$ cat src/rtl/front_panel_ctrl_pkg.sv
// Shared switch map, switch codes and FSM/command enums for the Altair front-panel controller.
package altair_fp_pkg;

  localparam int unsigned NUM_SW      = 25;
  localparam int unsigned SW_POWER    = 16;
  localparam int unsigned SW_STOP_RUN = 17;
  localparam int unsigned SW_STEP     = 18;
  localparam int unsigned SW_EXAMINE  = 19;
  localparam int unsigned SW_DEPOSIT  = 20;
  localparam int unsigned SW_RESET    = 21;
  localparam int unsigned SW_PROTECT  = 22;
  localparam int unsigned SW_AUX1     = 23;
  localparam int unsigned SW_AUX2     = 24;

  localparam logic [1:0] SW_DOWN      = 2'd0;
  localparam logic [1:0] SW_UP        = 2'd1;
  localparam logic [1:0] SW_TOGGLE_UP = 2'd2;

  typedef enum logic [1:0] {
    ST_IDLE,
    ST_RD_REQ,
    ST_WR_REQ,
    ST_RST_HOLD
  } fp_state_t;

  typedef enum logic [2:0] {
    CMD_NONE,
    CMD_RESET,
    CMD_EXAM,
    CMD_EXAM_NEXT,
    CMD_DEP,
    CMD_DEP_NEXT,
    CMD_STEP
  } cmd_t;

  // A toggle only fires when it leaves the rest position; it must return there to re-arm.
  function automatic logic armed_edge(input logic [1:0] prev, input logic [1:0] cur,
                                      input logic [1:0] code);
    return (prev == SW_DOWN) && (cur == code);
  endfunction

endpackage

$ cat src/rtl/front_panel_ctrl_debounce.sv
// Per-switch debouncer: a 2-bit switch code is accepted once it has been sampled
// DEBOUNCE_CYCLES times in a row; any change restarts the count.
module switch_debounce #(
  parameter int unsigned DEBOUNCE_CYCLES = 1024,
  parameter logic [1:0]  RESET_VALUE     = 2'd0
) (
  input  logic       clk_i,
  input  logic       rst_i,
  input  logic [1:0] code_i,
  output logic [1:0] code_o
);

  localparam int unsigned    CW       = (DEBOUNCE_CYCLES > 2) ? $clog2(DEBOUNCE_CYCLES - 1) : 1;
  localparam logic [CW-1:0]  CNT_LAST = CW'(DEBOUNCE_CYCLES - 2);

  logic [1:0]    cand_q, cand_d;
  logic [1:0]    out_q, out_d;
  logic [CW-1:0] cnt_q, cnt_d;

  // cnt_q counts repeats after the first sample of a new code, so acceptance lands on sample N.
  always_comb begin
    cand_d = cand_q;
    cnt_d  = cnt_q;
    out_d  = out_q;
    if (code_i != cand_q) begin
      cand_d = code_i;
      cnt_d  = '0;
    end else if (cnt_q != CNT_LAST) begin
      cnt_d = cnt_q + 1'b1;
    end else begin
      out_d = cand_q;
    end
  end

  always_ff @(posedge clk_i or posedge rst_i) begin
    if (rst_i) begin
      cand_q <= RESET_VALUE;
      out_q  <= RESET_VALUE;
      cnt_q  <= '0;
    end else begin
      cand_q <= cand_d;
      out_q  <= out_d;
      cnt_q  <= cnt_d;
    end
  end

  assign code_o = out_q;

endmodule

$ cat src/rtl/front_panel_ctrl.sv
// Altair front-panel command controller: debounces the panel switches, runs
// EXAMINE/DEPOSIT/STEP/RESET as memory or CPU control actions.
module front_panel_ctrl
  import altair_fp_pkg::*;
#(
  parameter int unsigned DEBOUNCE_CYCLES = 1024,
  parameter int unsigned MEM_TIMEOUT     = 255,
  parameter int unsigned RESET_PULSE     = 16
) (
  input  logic        clk,
  input  logic        reset,
  input  logic [1:0]  switches_status [0:24],
  input  logic        cpu_halted,
  output logic        cpu_run,
  output logic        cpu_step,
  output logic        cpu_reset,
  output logic        mem_req,
  output logic        mem_we,
  output logic [15:0] mem_addr,
  output logic [7:0]  mem_wdata,
  input  logic [7:0]  mem_rdata,
  input  logic        mem_ack,
  output logic [15:0] panel_addr,
  output logic [7:0]  panel_data,
  output logic        busy
);

  localparam int unsigned TMAX = (MEM_TIMEOUT > RESET_PULSE) ? MEM_TIMEOUT : RESET_PULSE;
  localparam int unsigned TW   = $clog2(TMAX + 1);

  logic [1:0]  db [0:NUM_SW-1];
  logic [15:0] sw_word;
  logic        power_on;
  logic        unused_sw;

  for (genvar i = 0; i < NUM_SW; i++) begin : g_sw
    switch_debounce #(
      .DEBOUNCE_CYCLES (DEBOUNCE_CYCLES),
      .RESET_VALUE     ((i == SW_POWER || i == SW_STOP_RUN) ? SW_UP : SW_DOWN)
    ) u_db (
      .clk_i  (clk),
      .rst_i  (reset),
      .code_i (switches_status[i]),
      .code_o (db[i])
    );
  end

  always_comb begin
    for (int unsigned b = 0; b < 16; b++) sw_word[b] = (db[b] == SW_UP);
  end

  assign power_on  = (db[SW_POWER] == SW_UP);
  assign unused_sw = ^{db[SW_PROTECT], db[SW_AUX1], db[SW_AUX2]};

  logic [1:0]  prev_step_q, prev_exam_q, prev_dep_q, prev_rst_q;
  fp_state_t   state_q, state_d;
  logic [TW-1:0] timer_q, timer_d;
  logic [15:0] panel_addr_q, panel_addr_d;
  logic [7:0]  panel_data_q, panel_data_d;
  logic [7:0]  wdata_q, wdata_d;
  logic        rst_pend_q, rst_pend_d;
  logic        step_q, step_d;
  logic        cpu_run_q;
  cmd_t        cmd;

  always_comb begin
    cmd = CMD_NONE;
    if (armed_edge(prev_rst_q, db[SW_RESET], SW_TOGGLE_UP))          cmd = CMD_RESET;
    else if (armed_edge(prev_exam_q, db[SW_EXAMINE], SW_TOGGLE_UP))  cmd = CMD_EXAM;
    else if (armed_edge(prev_exam_q, db[SW_EXAMINE], SW_UP))         cmd = CMD_EXAM_NEXT;
    else if (armed_edge(prev_dep_q, db[SW_DEPOSIT], SW_TOGGLE_UP))   cmd = CMD_DEP;
    else if (armed_edge(prev_dep_q, db[SW_DEPOSIT], SW_UP))          cmd = CMD_DEP_NEXT;
    else if (armed_edge(prev_step_q, db[SW_STEP], SW_TOGGLE_UP))     cmd = CMD_STEP;
  end

  always_comb begin
    state_d      = state_q;
    timer_d      = timer_q;
    panel_addr_d = panel_addr_q;
    panel_data_d = panel_data_q;
    wdata_d      = wdata_q;
    rst_pend_d   = rst_pend_q;
    step_d       = 1'b0;

    unique case (state_q)
      ST_IDLE: begin
        timer_d = '0;
        if (rst_pend_q || cmd == CMD_RESET) begin
          rst_pend_d   = 1'b0;
          panel_addr_d = '0;
          state_d      = ST_RST_HOLD;
        end else if (cpu_halted) begin
          unique case (cmd)
            CMD_EXAM: begin
              panel_addr_d = sw_word;
              state_d      = ST_RD_REQ;
            end
            CMD_EXAM_NEXT: begin
              panel_addr_d = panel_addr_q + 16'd1;
              state_d      = ST_RD_REQ;
            end
            CMD_DEP: begin
              wdata_d = sw_word[7:0];
              state_d = ST_WR_REQ;
            end
            CMD_DEP_NEXT: begin
              panel_addr_d = panel_addr_q + 16'd1;
              wdata_d      = sw_word[7:0];
              state_d      = ST_WR_REQ;
            end
            CMD_STEP: step_d = 1'b1;
            default: ;
          endcase
        end
      end
      ST_RD_REQ, ST_WR_REQ: begin
        if (cmd == CMD_RESET) rst_pend_d = 1'b1;
        if (mem_ack) begin
          panel_data_d = (state_q == ST_RD_REQ) ? mem_rdata : wdata_q;
          state_d      = ST_IDLE;
        end else if (timer_q == TW'(MEM_TIMEOUT - 1)) begin
          panel_data_d = 8'hFF;
          state_d      = ST_IDLE;
        end else begin
          timer_d = timer_q + 1'b1;
        end
      end
      ST_RST_HOLD: begin
        if (cmd == CMD_RESET) rst_pend_d = 1'b1;
        if (timer_q == TW'(RESET_PULSE - 1)) state_d = ST_IDLE;
        else                                 timer_d = timer_q + 1'b1;
      end
      default: state_d = ST_IDLE;
    endcase

    // Power off overrides everything: abort without touching the displayed values.
    if (!power_on) begin
      state_d      = ST_IDLE;
      timer_d      = '0;
      rst_pend_d   = 1'b0;
      step_d       = 1'b0;
      panel_addr_d = panel_addr_q;
      panel_data_d = panel_data_q;
      wdata_d      = wdata_q;
    end
  end

  always_ff @(posedge clk or posedge reset) begin
    if (reset) begin
      state_q      <= ST_IDLE;
      timer_q      <= '0;
      panel_addr_q <= '0;
      panel_data_q <= '0;
      wdata_q      <= '0;
      rst_pend_q   <= 1'b0;
      step_q       <= 1'b0;
      cpu_run_q    <= 1'b0;
      prev_step_q  <= SW_DOWN;
      prev_exam_q  <= SW_DOWN;
      prev_dep_q   <= SW_DOWN;
      prev_rst_q   <= SW_DOWN;
    end else begin
      state_q      <= state_d;
      timer_q      <= timer_d;
      panel_addr_q <= panel_addr_d;
      panel_data_q <= panel_data_d;
      wdata_q      <= wdata_d;
      rst_pend_q   <= rst_pend_d;
      step_q       <= step_d;
      cpu_run_q    <= power_on && (db[SW_STOP_RUN] != SW_UP);
      prev_step_q  <= db[SW_STEP];
      prev_exam_q  <= db[SW_EXAMINE];
      prev_dep_q   <= db[SW_DEPOSIT];
      prev_rst_q   <= db[SW_RESET];
    end
  end

  assign cpu_run    = cpu_run_q;
  assign cpu_step   = step_q;
  assign cpu_reset  = !power_on || (state_q == ST_RST_HOLD);
  assign mem_req    = (state_q == ST_RD_REQ) || (state_q == ST_WR_REQ);
  assign mem_we     = (state_q == ST_WR_REQ);
  assign mem_addr   = panel_addr_q;
  assign mem_wdata  = wdata_q;
  assign panel_addr = panel_addr_q;
  assign panel_data = panel_data_q;
  assign busy       = (state_q != ST_IDLE);

endmodule
$ cat config.mk
export PLATFORM = asap7
export DESIGN_NAME = front_panel_ctrl
export DESIGN_NICKNAME = d
export VERILOG_FILES = /design/src/rtl/front_panel_ctrl_pkg.sv /design/src/rtl/front_panel_ctrl_debounce.sv /design/src/rtl/front_panel_ctrl.sv
export SDC_FILE = /design/constraint.sdc
export NUM_CORES = 1
export LEC_CHECK = 0
export ABC_AREA = 1
export BUFFER_PORTS_ARGS = -buffer_cell BUFx2_ASAP7_75t_R
export CELL_PAD_IN_SITES_DETAIL_PLACEMENT = 0
export CELL_PAD_IN_SITES_GLOBAL_PLACEMENT = 1
export CORE_AREA = 1 1 32.2 23.1
export CORNER = BC
export DETAILED_ROUTE_END_ITERATION = 10
export DIE_AREA = 0 0 33.2 24.1
export GPL_ROUTABILITY_DRIVEN = 1
export PLACE_DENSITY = 0.89
export RECOVER_POWER = 50
export SLEW_MARGIN = 15
export SYNTH_ARGS = -nofsm -noshare
export SYNTH_HDL_FRONTEND = slang
export SYNTH_HIERARCHICAL = 1
export SYNTH_MINIMUM_KEEP_SIZE = 0
export SYNTH_SLANG_ARGS = --single-unit
$ cat constraint.sdc
# times in ps, capacitances in fF
create_clock -name clk -period 210 [get_ports clk]
set_input_delay 10.5 -clock clk [delete_from_list [all_inputs] [get_ports clk]]
set_output_delay 10.5 -clock clk [all_outputs]
set_load 2 [all_outputs]
# == Word-level counts from Yosys, hierarchy flattened ==
# Index checks and enable logic that the tools add are counted.
# Widths: inputs -> output; s select.
# op_classes
addsub,24
multipliers,0
div,0
magnitude_cmp,0
eq_ne,88
shift,0
mux,78
bitwise,45
reduce_logical,75
# op_table
operator,count
$mux 10,44
$add 10x1->10 const B,22
$ne 10x10->1 const B,22
$mux 8,7
$reduce_bool 2->1,25
$reduce_and 2->1,23
$not 1->1,45
$ne 2x2->1,22
$eq 2x1->1 const B,20
$mux 16,2
$pmux 16 s2,1
$pmux 8 s3,1
$mux 3,6
$add 16x1->16 const B,1
$ne 3x3->1 const B,5
$eq 2x2->1 const B,6
$mux 2,6
$logic_not 2->1,5
$eq 3x3->1 const B,3
$add 8x1->8 const B,1
$eq 8x4->1 const B,1
$eq 8x8->1 const B,1
$mux 1,8
$ne 4x4->1 const B,2
other kinds (17),31
# word_totals
ff_bits,361
latchBits,0
ram_bits,0
romBits,0
input_bits,62
output_inout_bits,54
n_memories,0

# == Longest topological paths before layout ==
# Gate-level depths: netlist (run 1).
# logic_depth
depth_word,15
ltp_mapped,11
ltp_nobuf,11

# == Hierarchy ==
# Netlist (run 1), hierarchy kept.
# modules_own_cells
mod,n_inst,cells_each,area_per_inst_um2
switch_debounce (g_sw[0].u_db ...),21,77,11.285
front_panel_ctrl,1,504,60.886
switch_debounce (g_sw[9].u_db),1,82,11.868

# == Worst setup path before layout (run 1) ==
# OpenSTA, ideal clock, no wires.
# synth_path
kind,reg-to-reg
start,register g_sw[19].u_db.out_q[0]
end,register panel_addr_q[14] (netlist: mem_addr[14])
setup_ps,15.1
arrival_time_ps,197.7
required_time_ps,194.9
slack_ps,-2.8
path_stages_with_launch,11
path_buffers,1
path_cell_list,DFFASRHQNx1 > INVx1 > INVx3 > NAND2x2 > NOR2x1 > AOI21x1 > NOR2x2 > BUFx12f > AOI21x1 > NAND2x1 > OAI21x1
# synth_via
elab_chain_len,10
# synth_rtl
item,line,rtl
from (decl),front_panel_ctrl_debounce.sv:17,"logic [1:0] out_q, out_d;"
from (signal assigned),front_panel_ctrl_debounce.sv:42,out_q <= out_d;
$eq 2x1->1,front_panel_ctrl_pkg.sv:39,return (prev == SW_DOWN) && (cur == code);
$logic_and 1x1->1,front_panel_ctrl_pkg.sv:39,
$mux 3,front_panel_ctrl.sv:70,"else if (armed_edge(prev_exam_q, db[SW_EXAMINE], SW_UP)) cmd = CMD_EXAM_NEXT;"
$mux 3 (*),front_panel_ctrl.sv:69,"else if (armed_edge(prev_exam_q, db[SW_EXAMINE], SW_TOGGLE_UP)) cmd = CMD_EXAM;"
$mux 3 (*),front_panel_ctrl.sv:68,"if (armed_edge(prev_rst_q, db[SW_RESET], SW_TOGGLE_UP)) cmd = CMD_RESET;"
$eq 3x3->1 or $eq 3x2->1 (tied branches),front_panel_ctrl.sv:93,unique case (cmd)
$reduce_or 2->1 (no line),--,
$pmux 16 s2,front_panel_ctrl.sv:93,
$mux 16,front_panel_ctrl.sv:92,end else if (cpu_halted) begin
$mux 16,front_panel_ctrl.sv:88,if (rst_pend_q || cmd == CMD_RESET) begin
to (signal assigned),front_panel_ctrl.sv:165,panel_addr_q <= panel_addr_d;
to (decl),front_panel_ctrl.sv:58,"logic [15:0] panel_addr_q, panel_addr_d;"
# Mark *: on every way between the ends. The rest lies on a longest branch, timed or not. The select of a mux whose other input is x is not followed.
# A chain may end at the register's enable or synchronous reset.

# == Worst setup path in the final report (run 1) ==
# Same ends and word-level chain as after synthesis.

==> flow_metrics.py, run 1 <==
metrics = {
    "global_route": {
        "grt_usage_pct": 8.019,
        "grt_use_m3_pct": 16.79,
        "grt_use_m4_pct": 1.779,
        "grt_busiest_layer": "M2",
        "use_m2_pct": 19.34,
        "grt_max_degree": 40,
        "grt_remaining_overflow": 0,
        "grt_pass1_wl_mm": 8.864,
        "grt_pass1_vias": 18910,
    },
    "drt": {
        "wl_m2_mm": 2.071,
        "avgRoutedWirePerCell_um": 1.683,
        "firstDrtPassIters": 4,
        "drt_wl_total_mm": 5.276,
        "m4_length_um": 408,
        "dr_wl_m3_mm": 2.665,
        "vias": 19490,
        "drt_iter0_drc": 336,
        "postRouteAntennaNets": 0,
        "via_per_inst": 6.217,
        "drc": 0,
    },
    "setup_path": {
        "cp_top_family": "compound AO/OA/AOI/OAI gates",
        "cp_cell_sequence": "INVx2 -> INVx3 -> NAND2x2 -> AOI21x1 -> NOR2x1 -> OAI21x1 -> BUFx6f -> AO21x1 -> OAI21x1",
        "cp-start-kind": "flop",
        "rr_endpoint": "mem_addr[14]",
        "crit_top_cell": "OAI21x1",
        "crit_type": "reg -> reg",
        "r2r_start": "g_sw[19].u_db/code_o[0]",
        "max_stage_delay_ps": 44,
        "required_ps": 262,
        "worstPathBufferInverterCount": 3,
        "endpoint_kind": "flop",
        "reg2regPathDepth": 9,
        "slowest_stage": "DFFASRHQNx1",
        "cp_max_fo": 16,
        "r2r_slack_ps": 5,
        "cp.arrival_ps": 257,
    },
    "finish": {
        "antenna_cells": 0,
        "synthToLayoutAreaGrowth_pct": 17.81,
        "finish.net_count": 2981,
        "multi_input_area_um2": 148.5,
        "seq_area_um2": 136.8,
        "layout-drive-gt1-share_pct": 28.51,
        "final_cell_mix": "BUFx2 (402), NAND2x1 (371), DFFASRHQNx1 (361), TIEHIx1 (361), INVx1 (356)",
        "layout_commonest_cell": "BUFx2",
        "fillers": 3316,
    },
    "pwr": {
        "combPwrFrac_pct": 15.1,
        "power.total_w": 0.004283,
        "power.internal_w": 0.002879,
        "p_sw_share_pct": 32.78,
        "p_switching_w": 0.001404,
        "power.density_nw_per_um2": 11740,
        "p_clk_share_pct": 45.8,
        "leakagePower_nw": 176.3,
        "ir_drop_v": 0.006322,
        "seq_power_share_pct": 39.1,
    },
    "flow_run": {
        "cap_violations": 0,
    },
    "die": {
        "rows": 81,
        "start_util_pct": 45.45,
        "die_area_um2": 800.1,
        "die_w_um": 33.20,
        "fp.dieH_um": 24.10,
        "coreArea_um2": 681.4,
        "ioPinCount": 116,
    },
    "timing": {
        "tightest_slew_ps": 136.6,
        "maxSlewViolCount": 0,
        "tns_ps": 0,
        "period_share_pct": 97.50,
        "setup_viol": 0,
        "finClkSkew_ps": 6.627,
        "max_freq_ghz": 4.884,
        "layout_setup_ws_ps": 5.255,
        "relSlewSlack_pct": 57.33,
        "whs_ps": 4.449,
        "fin_crit_ps": 204.7,
        "hold_viol": 0,
    },
    "min_path": {
        "hold_path_class": "in -> reg",
        "whs_path_depth": 6,
        "hold_end": "g_sw[20].u_db/cand_q[0]",
        "min_from": "switches_status[8]",
    },
    "yosys": {
        "postSynthAreaPerCell_um2": 0.1406,
        "yosysUniqueCellTypes": 28,
        "ys_seq_elements": 361,
        "async_flop_share_pct": 100.0,
        "synthCells": 2203,
        "synth_ff_type": "DFFASRHQNx1",
        "yosysSeqAreaShare_pct": 44.18,
        "syn_area_um2": 309.7,
        "ys_warn_count": 54,
    },
    "cts": {
        "cts_root_buffer": "BUFx8",
        "cts.htree.levels": 1,
        "numCtsBuffers": 20,
        "cts_tree": "built",
        "cts_sinks": 361,
        "clkLatencyLatePin_ps": 70,
        "cts_buffer_depth": 3,
        "clk_pin_slew_worst_paths_ps": 14,
    },
    "place": {
        "hpwl_mm": 3.934,
        "dpl_worst_slack_ps": 4.022,
        "gp_congestion": 0.5553,
        "port_buffers": 109,
    },
    "status": {
        "status": "completed",
    },
}
## repair_timing
| item | in CTS | in global routing |
|---|---|---|
| setup buffers | 1 | 3 |
| gates resized for setup | 3 | 3 |
| endpoints found under the setup margin | 11 | 22 |
| pin swaps | 1 | 2 |
| hold buffers | 286 | 1 |
| hold endpoints to repair | 330 | 1 |
## final cells by class
| cell class | instances | share of cell area, % |
|---|---|---|
| repair buffers | 427 | 8.699 |
| tie cells | 361 | 4.327 |
| inverters | 391 | 4.839 |
| multi-input cells | 1357 | 40.70 |
| flip-flops and latches | 361 | 37.50 |
| well taps | 203 | 1.622 |
| clock inverters | 7 | 0.2397 |
| clock buffers | 28 | 2.066 |
## logic make-up (layout without fill, tap and decap cells)
logic type	Yosys count	in the layout	synth area share, %
compound gates	281	281	10.27
xor+xnor	79	79	4.091
buf+inv	462	853	7.541
flops	361	361	44.18
other cells	23	361	0.3248
simple gates	997	997	33.60
## routing by layer
layer / vias to the layer above / part of all wire, %
M7: - / 0
M6: 0 / 0.057
M5: 2 / 2.4
M4: 94 / 7.7
M3: 776 / 51
M2: 10910 / 39
M1: 7711 / -
## Yosys cell counts (3+ instances only)
| cell | n | area share, % |
|---|---|---|
| NOR2x2 | 91 | 4.3 |
| TIEHIx1 | 23 | 0.32 |
| OR2x2 | 24 | 0.68 |
| AO21x1 | 32 | 0.90 |
| AOI21x1 | 78 | 2.9 |
| XOR2x2 | 13 | 0.67 |
| OA211x2 | 8 | 0.30 |
| OA21x2 | 3 | 0.099 |
| NOR3x1 | 48 | 2.5 |
| NOR2x1 | 207 | 5.8 |
| BUFx3 | 4 | 0.11 |
| AND2x2 | 34 | 0.96 |
| NAND3x1 | 53 | 2.7 |
| INVx2 | 28 | 0.53 |
| INVx3 | 3 | 0.071 |
| XNOR2x2 | 66 | 3.4 |
| BUFx2 | 63 | 1.5 |
| OAI21x1 | 160 | 6.0 |
| AND3x1 | 68 | 1.9 |
| AND3x2 | 45 | 1.5 |
| NAND2x1 | 371 | 10 |
| DFFASRHQNx1 | 361 | 44 |
| INVx1 | 360 | 5.1 |
| NAND2x2 | 53 | 2.5 |
## metrics by stage
| step | util, % | area (um2) | std cells |
|---|---|---|---|
| floorplan | - | 324.5 | 2541 |
| global placement | 49.18 | 335.1 | 2809 |
| detailed placement | 49.18 | 335.1 | 2809 |
| CTS | 53.50 | 364.5 | 3131 |
| global route | 53.55 | 364.9 | 3135 |
| finish | 53.55 | 364.9 | 3135 |
## worst reg2reg max path: stages (launching register included)
cell and delay (ps):
DFFASRHQNx1 44, INVx2 18, INVx3 10, NAND2x2 10, AOI21x1 17, NOR2x1 18
OAI21x1 19, BUFx6f 23, AO21x1 21, OAI21x1 7
## worst max-delay path by stage
stage                                        from            to  slack, ps  depth (start not counted)
final                     g_sw[19].u_db/code_o[0]  mem_addr[14]          5                          9
after global routing      g_sw[16].u_db/code_o[1]     cpu_reset       -0.3                          7
after CTS                 g_sw[19].u_db/code_o[0]  mem_addr[10]          1                          9
after detailed placement  g_sw[19].u_db/code_o[1]   mem_addr[9]          4                          9
after global placement    g_sw[19].u_db/code_o[1]   mem_addr[8]          6                          9
after floorplan           g_sw[19].u_db/code_o[1]  mem_addr[14]        0.4                         10
## power groups by stage
stage,logic (W),registers [W],clock network [W]
after CTS,0.000642,0.00168,0.00199
after floorplan,0.000469,0.00171,0
final,0.000645,0.00168,0.00196
after global placement,0.000519,0.00171,0
after detailed placement,0.000526,0.00172,0
after global routing,0.000680,0.00168,0.00206
## state kept, by name, summed over array words and instances, names as in the netlist
register,flops
state_q,2
mem_addr,16
g_sw.u_db/code_o,44
cpu_run,1
mem_wdata,8
rst_pend_q,1
g_sw.u_db/cnt_q,220
panel_data,8
cpu_step,1
prev_exam_q,2
prev_rst_q,2
prev_dep_q,2
prev_step_q,2
timer_q,8
g_sw.u_db/cand_q,44
No activity file was read; power rests on OpenSTA's default activity.
==> inputs of run 2 (changes only) <==
--- a/config.mk
+++ b/config.mk
@@ -7,7 +7,7 @@
 export LEC_CHECK = 0
 export ABC_AREA = 1
 export BUFFER_PORTS_ARGS = -buffer_cell BUFx2_ASAP7_75t_R
-export CELL_PAD_IN_SITES_DETAIL_PLACEMENT = 0
+export CELL_PAD_IN_SITES_DETAIL_PLACEMENT = 1
 export CELL_PAD_IN_SITES_GLOBAL_PLACEMENT = 1
 export CORE_AREA = 1 1 32.2 23.1
 export CORNER = BC
==> flow_metrics.py, run 2 (synthesis gave the netlist of run 1 again) <==
metrics = {
    "setup_path": {
        "cp_top_family": "buffers and inverters",
        "worstPathBufferInverterCount": 3,
        "cp_max_fo": 8,
        "required_ps": 261,
        "crit_type": "reg -> reg",
        "slowest_stage": "DFFASRHQNx1",
        "endpoint_kind": "flop",
        "cp_cell_sequence": "INVx1 -> XNOR2x2 -> NOR2x1 -> NOR2x1 -> OAI21x1 -> BUFx6f -> NAND3x2 -> BUFx6f -> OAI21x1",
        "cp-start-kind": "flop",
        "max_stage_delay_ps": 40,
        "cp.arrival_ps": 258,
    },
    "status": {
        "status": "completed",
    },
    "cts": {
        "cts_sinks": 361,
        "cts.htree.levels": 1,
        "cts_buffer_depth": 3,
        "cts_tree": "built",
        "clk_pin_slew_worst_paths_ps": 19,
        "cts_root_buffer": "BUFx8",
        "numCtsBuffers": 20,
        "clkLatencyLatePin_ps": 71,
    },
    "global_route": {
        "grt_pass1_vias": 19980,
        "grt_max_degree": 40,
        "grt_pass1_wl_mm": 10.03,
        "grt_usage_pct": 9.282,
        "grt_remaining_overflow": 0,
    },
    "timing": {
        "relSlewSlack_pct": 58.87,
        "tns_ps": 0,
        "setup_viol": 0,
        "period_share_pct": 98.53,
        "layout_setup_ws_ps": 3.081,
        "fin_crit_ps": 206.9,
        "finClkSkew_ps": 8.898,
        "hold_viol": 0,
        "max_freq_ghz": 4.833,
        "tightest_slew_ps": 131.6,
        "maxSlewViolCount": 0,
    },
    "drt": {
        "via_per_inst": 6.360,
        "wl_m2_mm": 2.299,
        "drt_iter0_drc": 345,
        "m4_length_um": 381,
        "avgRoutedWirePerCell_um": 1.949,
        "drt_wl_total_mm": 6.121,
        "postRouteAntennaNets": 0,
        "vias": 19980,
        "dr_wl_m3_mm": 3.293,
        "firstDrtPassIters": 3,
        "drc": 0,
        "highest_layer": "M5",
    },
    "pwr": {
        "ir_drop_v": 0.006914,
        "power.density_nw_per_um2": 11700,
        "leakagePower_nw": 177.0,
    },
    "min_path": {
        "hold_path_class": "in -> async",
    },
    "place": {
        "port_buffers": 109,
        "hpwl_mm": 4.347,
        "gp_congestion": 0.5553,
        "dpl_worst_slack_ps": 1.519,
        "place_area_um2": 335.1,
    },
    "finish": {
        "fin_area_um2": 365.4,
        "layout_commonest_cell": "BUFx2",
        "final_cell_mix": "BUFx2 (408), NAND2x1 (370), DFFASRHQNx1 (361), TIEHIx1 (361), INVx1 (354)",
        "finish.net_count": 2986,
        "antenna_cells": 0,
        "synthToLayoutAreaGrowth_pct": 17.96,
        "largest_reg_flops": 220,
        "layout-drive-gt1-share_pct": 28.76,
        "top_register": "g_sw.u_db/cnt_q",
    },
    "die": {
        "fp.dieH_um": 24.10,
        "coreArea_um2": 681.4,
        "die_area_um2": 800.1,
        "start_util_pct": 45.45,
        "die_w_um": 33.20,
        "rows": 81,
        "ioPinCount": 116,
    },
    "flow_run": {
        "cap_violations": 0,
    },
}
==> run 2: worst paths after layout <==
kind                                    startpoint                     end  slack, ps  depth (start not counted)
setup / recovery           g_sw[20].u_db/code_o[0]            mem_addr[13]          3                          9
hold / removal                               reset  g_sw[16].u_db/cnt_q[7]          2                          3
setup reg to reg           g_sw[20].u_db/code_o[0]            mem_addr[13]          3                          9
hold reg to reg            g_sw[20].u_db/code_o[1]           prev_dep_q[1]         35                          1
max in group asynchronous                    reset           prev_rst_q[0]        136                          3
min in group clk                           mem_ack              state_q[0]          3                          8
==> run 2: final cells by class <==
class                      count  area [um2]
sequential                   361       136.8
tie                          361       15.79
multi-input combinational   1357       148.6
inverter                     391       17.69
clock buffer                  30       7.538
clock inverter                 6      0.7144
timing repair buffer         432       32.29
fill                        4695       316.1
tap                          203       5.919
==> run 2: where the power goes <==
| part | total, W | leakage [nW] | switching [W] | internal, W |
|---|---|---|---|---|
| Clock | 0.00194 | 7.75 | 0.000930 | 0.00101 |
| Sequential | 0.00168 | 37.4 | 0.0000779 | 0.00160 |
| Combinational | 0.000656 | 132 | 0.000402 | 0.000253 |
| Total | 0.00428 | 177 | 0.00141 | 0.00287 |
==> run 2: what timing repair did <==
item                                    CTS  global route
hold endpoints to repair                325             1
hold buffers                            288             1
gates resized for setup                   4             6
pin swaps                                 1             3
endpoints found under the setup margin   17            26
setup buffers                             2             5
cloned                                    0             0
==> run 2: routing by layer <==
metal  up-vias  global-route usage, %
M7           -                      0
M3         758                  20.75
M2       11380                  21.47
M4         113                  1.418
M6           0                      0
M1        7722                      -
M5           0                  1.386
==> run 2: worst min-delay path: stages <==
cell,delay (ps)
BUFx2,35
INVx1,19
BUFx2,22
==> run 2: per-stage QoR <==
stage	instances	hold WS (ps)	power (W)	util [%]
floorplan	2541	11.46	0.002179	-
global placement	2809	13.60	0.002233	49.18
detailed placement	2809	13.68	0.002247	49.18
CTS	3135	0.05779	0.004289	53.51
global route	3141	2.122	0.004408	53.62
finish	3141	2.411	0.004275	53.62
==> inputs of run 3 (changes only) <==
--- a/config.mk
+++ b/config.mk
@@ -6,13 +6,13 @@
 export NUM_CORES = 1
 export LEC_CHECK = 0
 export ABC_AREA = 1
-export BUFFER_PORTS_ARGS = -buffer_cell BUFx2_ASAP7_75t_R
 export CELL_PAD_IN_SITES_DETAIL_PLACEMENT = 1
 export CELL_PAD_IN_SITES_GLOBAL_PLACEMENT = 1
-export CORE_AREA = 1 1 32.2 23.1
+export CORE_AREA = 1 1 31.8 22.8
 export CORNER = BC
 export DETAILED_ROUTE_END_ITERATION = 10
-export DIE_AREA = 0 0 33.2 24.1
+export DIE_AREA = 0 0 32.8 23.8
+export DONT_BUFFER_PORTS = 1
 export GPL_ROUTABILITY_DRIVEN = 1
 export PLACE_DENSITY = 0.89
 export RECOVER_POWER = 50
==> flow_metrics.py, run 3 (synthesis gave the netlist of run 1 again) <==
metrics = {
    "setup_path": {
        "cp-start-kind": "flop",
        "r2r_start": "g_sw[19].u_db/code_o[0]",
        "startpoint": "g_sw[19].u_db/code_o[0]",
        "cp.arrival_ps": 254,
        "cp_max_fo": 8,
        "required_ps": 261,
        "crit_type": "reg -> reg",
        "endpoint_kind": "flop",
    },
    "finish": {
        "synthToLayoutAreaGrowth_pct": 17.76,
        "final_cell_mix": "BUFx2 (397), NAND2x1 (370), DFFASRHQNx1 (361), TIEHIx1 (361), INVx1 (355)",
        "largest_reg_flops": 220,
        "finish.net_count": 2980,
        "top_register": "g_sw.u_db/cnt_q",
        "antenna_cells": 0,
        "layout_commonest_cell": "BUFx2",
        "layout-drive-gt1-share_pct": 28.53,
    },
    "drt": {
        "drc": 0,
        "avgRoutedWirePerCell_um": 2.072,
        "m4_length_um": 430,
        "postRouteAntennaNets": 0,
        "drt_iter0_drc": 306,
        "dr_wl_m3_mm": 3.598,
        "firstDrtPassIters": 4,
        "drt_wl_total_mm": 6.488,
        "via_per_inst": 6.494,
        "vias": 20330,
        "wl_m2_mm": 2.334,
    },
    "timing": {
        "tns_ps": 0,
        "fin_crit_ps": 202.8,
        "setup_viol": 0,
        "hold_viol": 0,
        "period_share_pct": 96.57,
        "maxSlewViolCount": 0,
        "relSlewSlack_pct": 51.19,
        "finClkSkew_ps": 10.77,
        "layout_setup_ws_ps": 7.197,
        "max_freq_ghz": 4.931,
        "tightest_slew_ps": 156.2,
    },
    "flow_run": {
        "cap_violations": 0,
    },
    "pwr": {
        "power.density_nw_per_um2": 11730,
        "ir_drop_v": 0.006775,
        "leakagePower_nw": 174.6,
    },
    "cts": {
        "cts_buffer_depth": 3,
        "cts.htree.levels": 1,
        "cts_sinks": 361,
        "cts_root_buffer": "BUFx8",
        "clk_pin_slew_worst_paths_ps": 17,
        "clkLatencyLatePin_ps": 75,
        "numCtsBuffers": 20,
        "cts_tree": "built",
    },
    "place": {
        "dpl_worst_slack_ps": 3.777,
        "gp_congestion": 0.5723,
        "hpwl_mm": 4.245,
        "port_buffers": 0,
    },
    "global_route": {
        "grt_pass1_vias": 20370,
        "grt_max_degree": 30,
        "grt_usage_pct": 10.14,
        "grt_pass1_wl_mm": 10.49,
        "grt_remaining_overflow": 0,
    },
    "min_path": {
        "hold_path_class": "in -> async",
    },
    "status": {
        "status": "completed",
    },
    "die": {
        "start_util_pct": 46.67,
        "fp.dieH_um": 23.80,
        "coreArea_um2": 663.7,
        "die_area_um2": 780.6,
        "rows": 80,
        "ioPinCount": 116,
        "die_w_um": 32.80,
    },
}
[run 3: final timing paths]
path                                      endpoint  slack (ps)  cells past startpoint
min reg2reg                         prev_step_q[0]          38                      1
min in group clk            g_sw[1].u_db/cand_q[1]           8                      7
max                                   mem_wdata[4]           7                      9
max in group asynchronous  g_sw[17].u_db/code_o[0]         106                      3
max reg2reg                           mem_wdata[4]           7                      9
min                          g_sw[8].u_db/cnt_q[1]           1                      3
[run 3: area by class of cell]
class | instances | area, um2
Inverter | 391 | 17.69
Tie cell | 361 | 15.79
Fill cell | 4562 | 298.9
Timing Repair Buffer | 426 | 31.90
Clock buffer | 23 | 6.546
Clock inverter | 11 | 1.545
Tap cell | 201 | 5.861
Sequential cell | 361 | 136.8
Multi-Input combinational cell | 1357 | 148.6
[run 3: critical path, stage by stage, from the launching register on]
cell	delay, ps
DFFASRHQNx1	43
INVx2	18
INVx3	10
NAND2x2	10
AOI21x1	17
BUFx3	20
NOR2x1	13
NAND3x2	9
OR2x2	29
OAI21x1	13
[run 3: where the power goes]
group / total, W / switching (W) / leakage, nW / internal (W)
clock: 0.00190 / 0.000985 / 7.46 / 0.000920
sequential: 0.00168 / 0.0000778 / 37.4 / 0.00160
combinational: 0.000696 / 0.000420 / 130 / 0.000276
[run 3: what timing repair did]
action | 4_1_cts | 5_1_grt
hold buffers | 393 | 1
setup endpoints to repair | 23 | 27
pin swaps | 1 | 4
setup buffers | 2 | 4
gates resized for setup | 2 | 6
cloned | 0 | 0
hold endpoints to repair | 711 | 19
[run 3: through the flow]
stage          power (W)  area, um2  util (%)  hold WS (ps)  instances
5_1_grt         0.004405      364.8     54.96         2.650       3131
3_3_place_gp    0.002194      327.1     49.29        0.6288       2697
2_1_floorplan   0.002179      324.5         -         11.46       2541
3_5_place_dp    0.002207      327.1     49.29        0.6248       2697
6_report        0.004277      364.8     54.96         1.051       3131
4_1_cts         0.004270      364.2     54.87        0.7336       3126
[run 3: routing by layer]
layer / vias to the layer above / part of all wire, % / GRT usage, %
M7: - / 0 / 0
M2: 11680 / 36 / 22.26
M3: 819 / 55 / 23.65
M4: 132 / 6.6 / 1.723
M5: 0 / 1.9 / 1.245
M6: 0 / 0 / 0
M1: 7708 / - / -
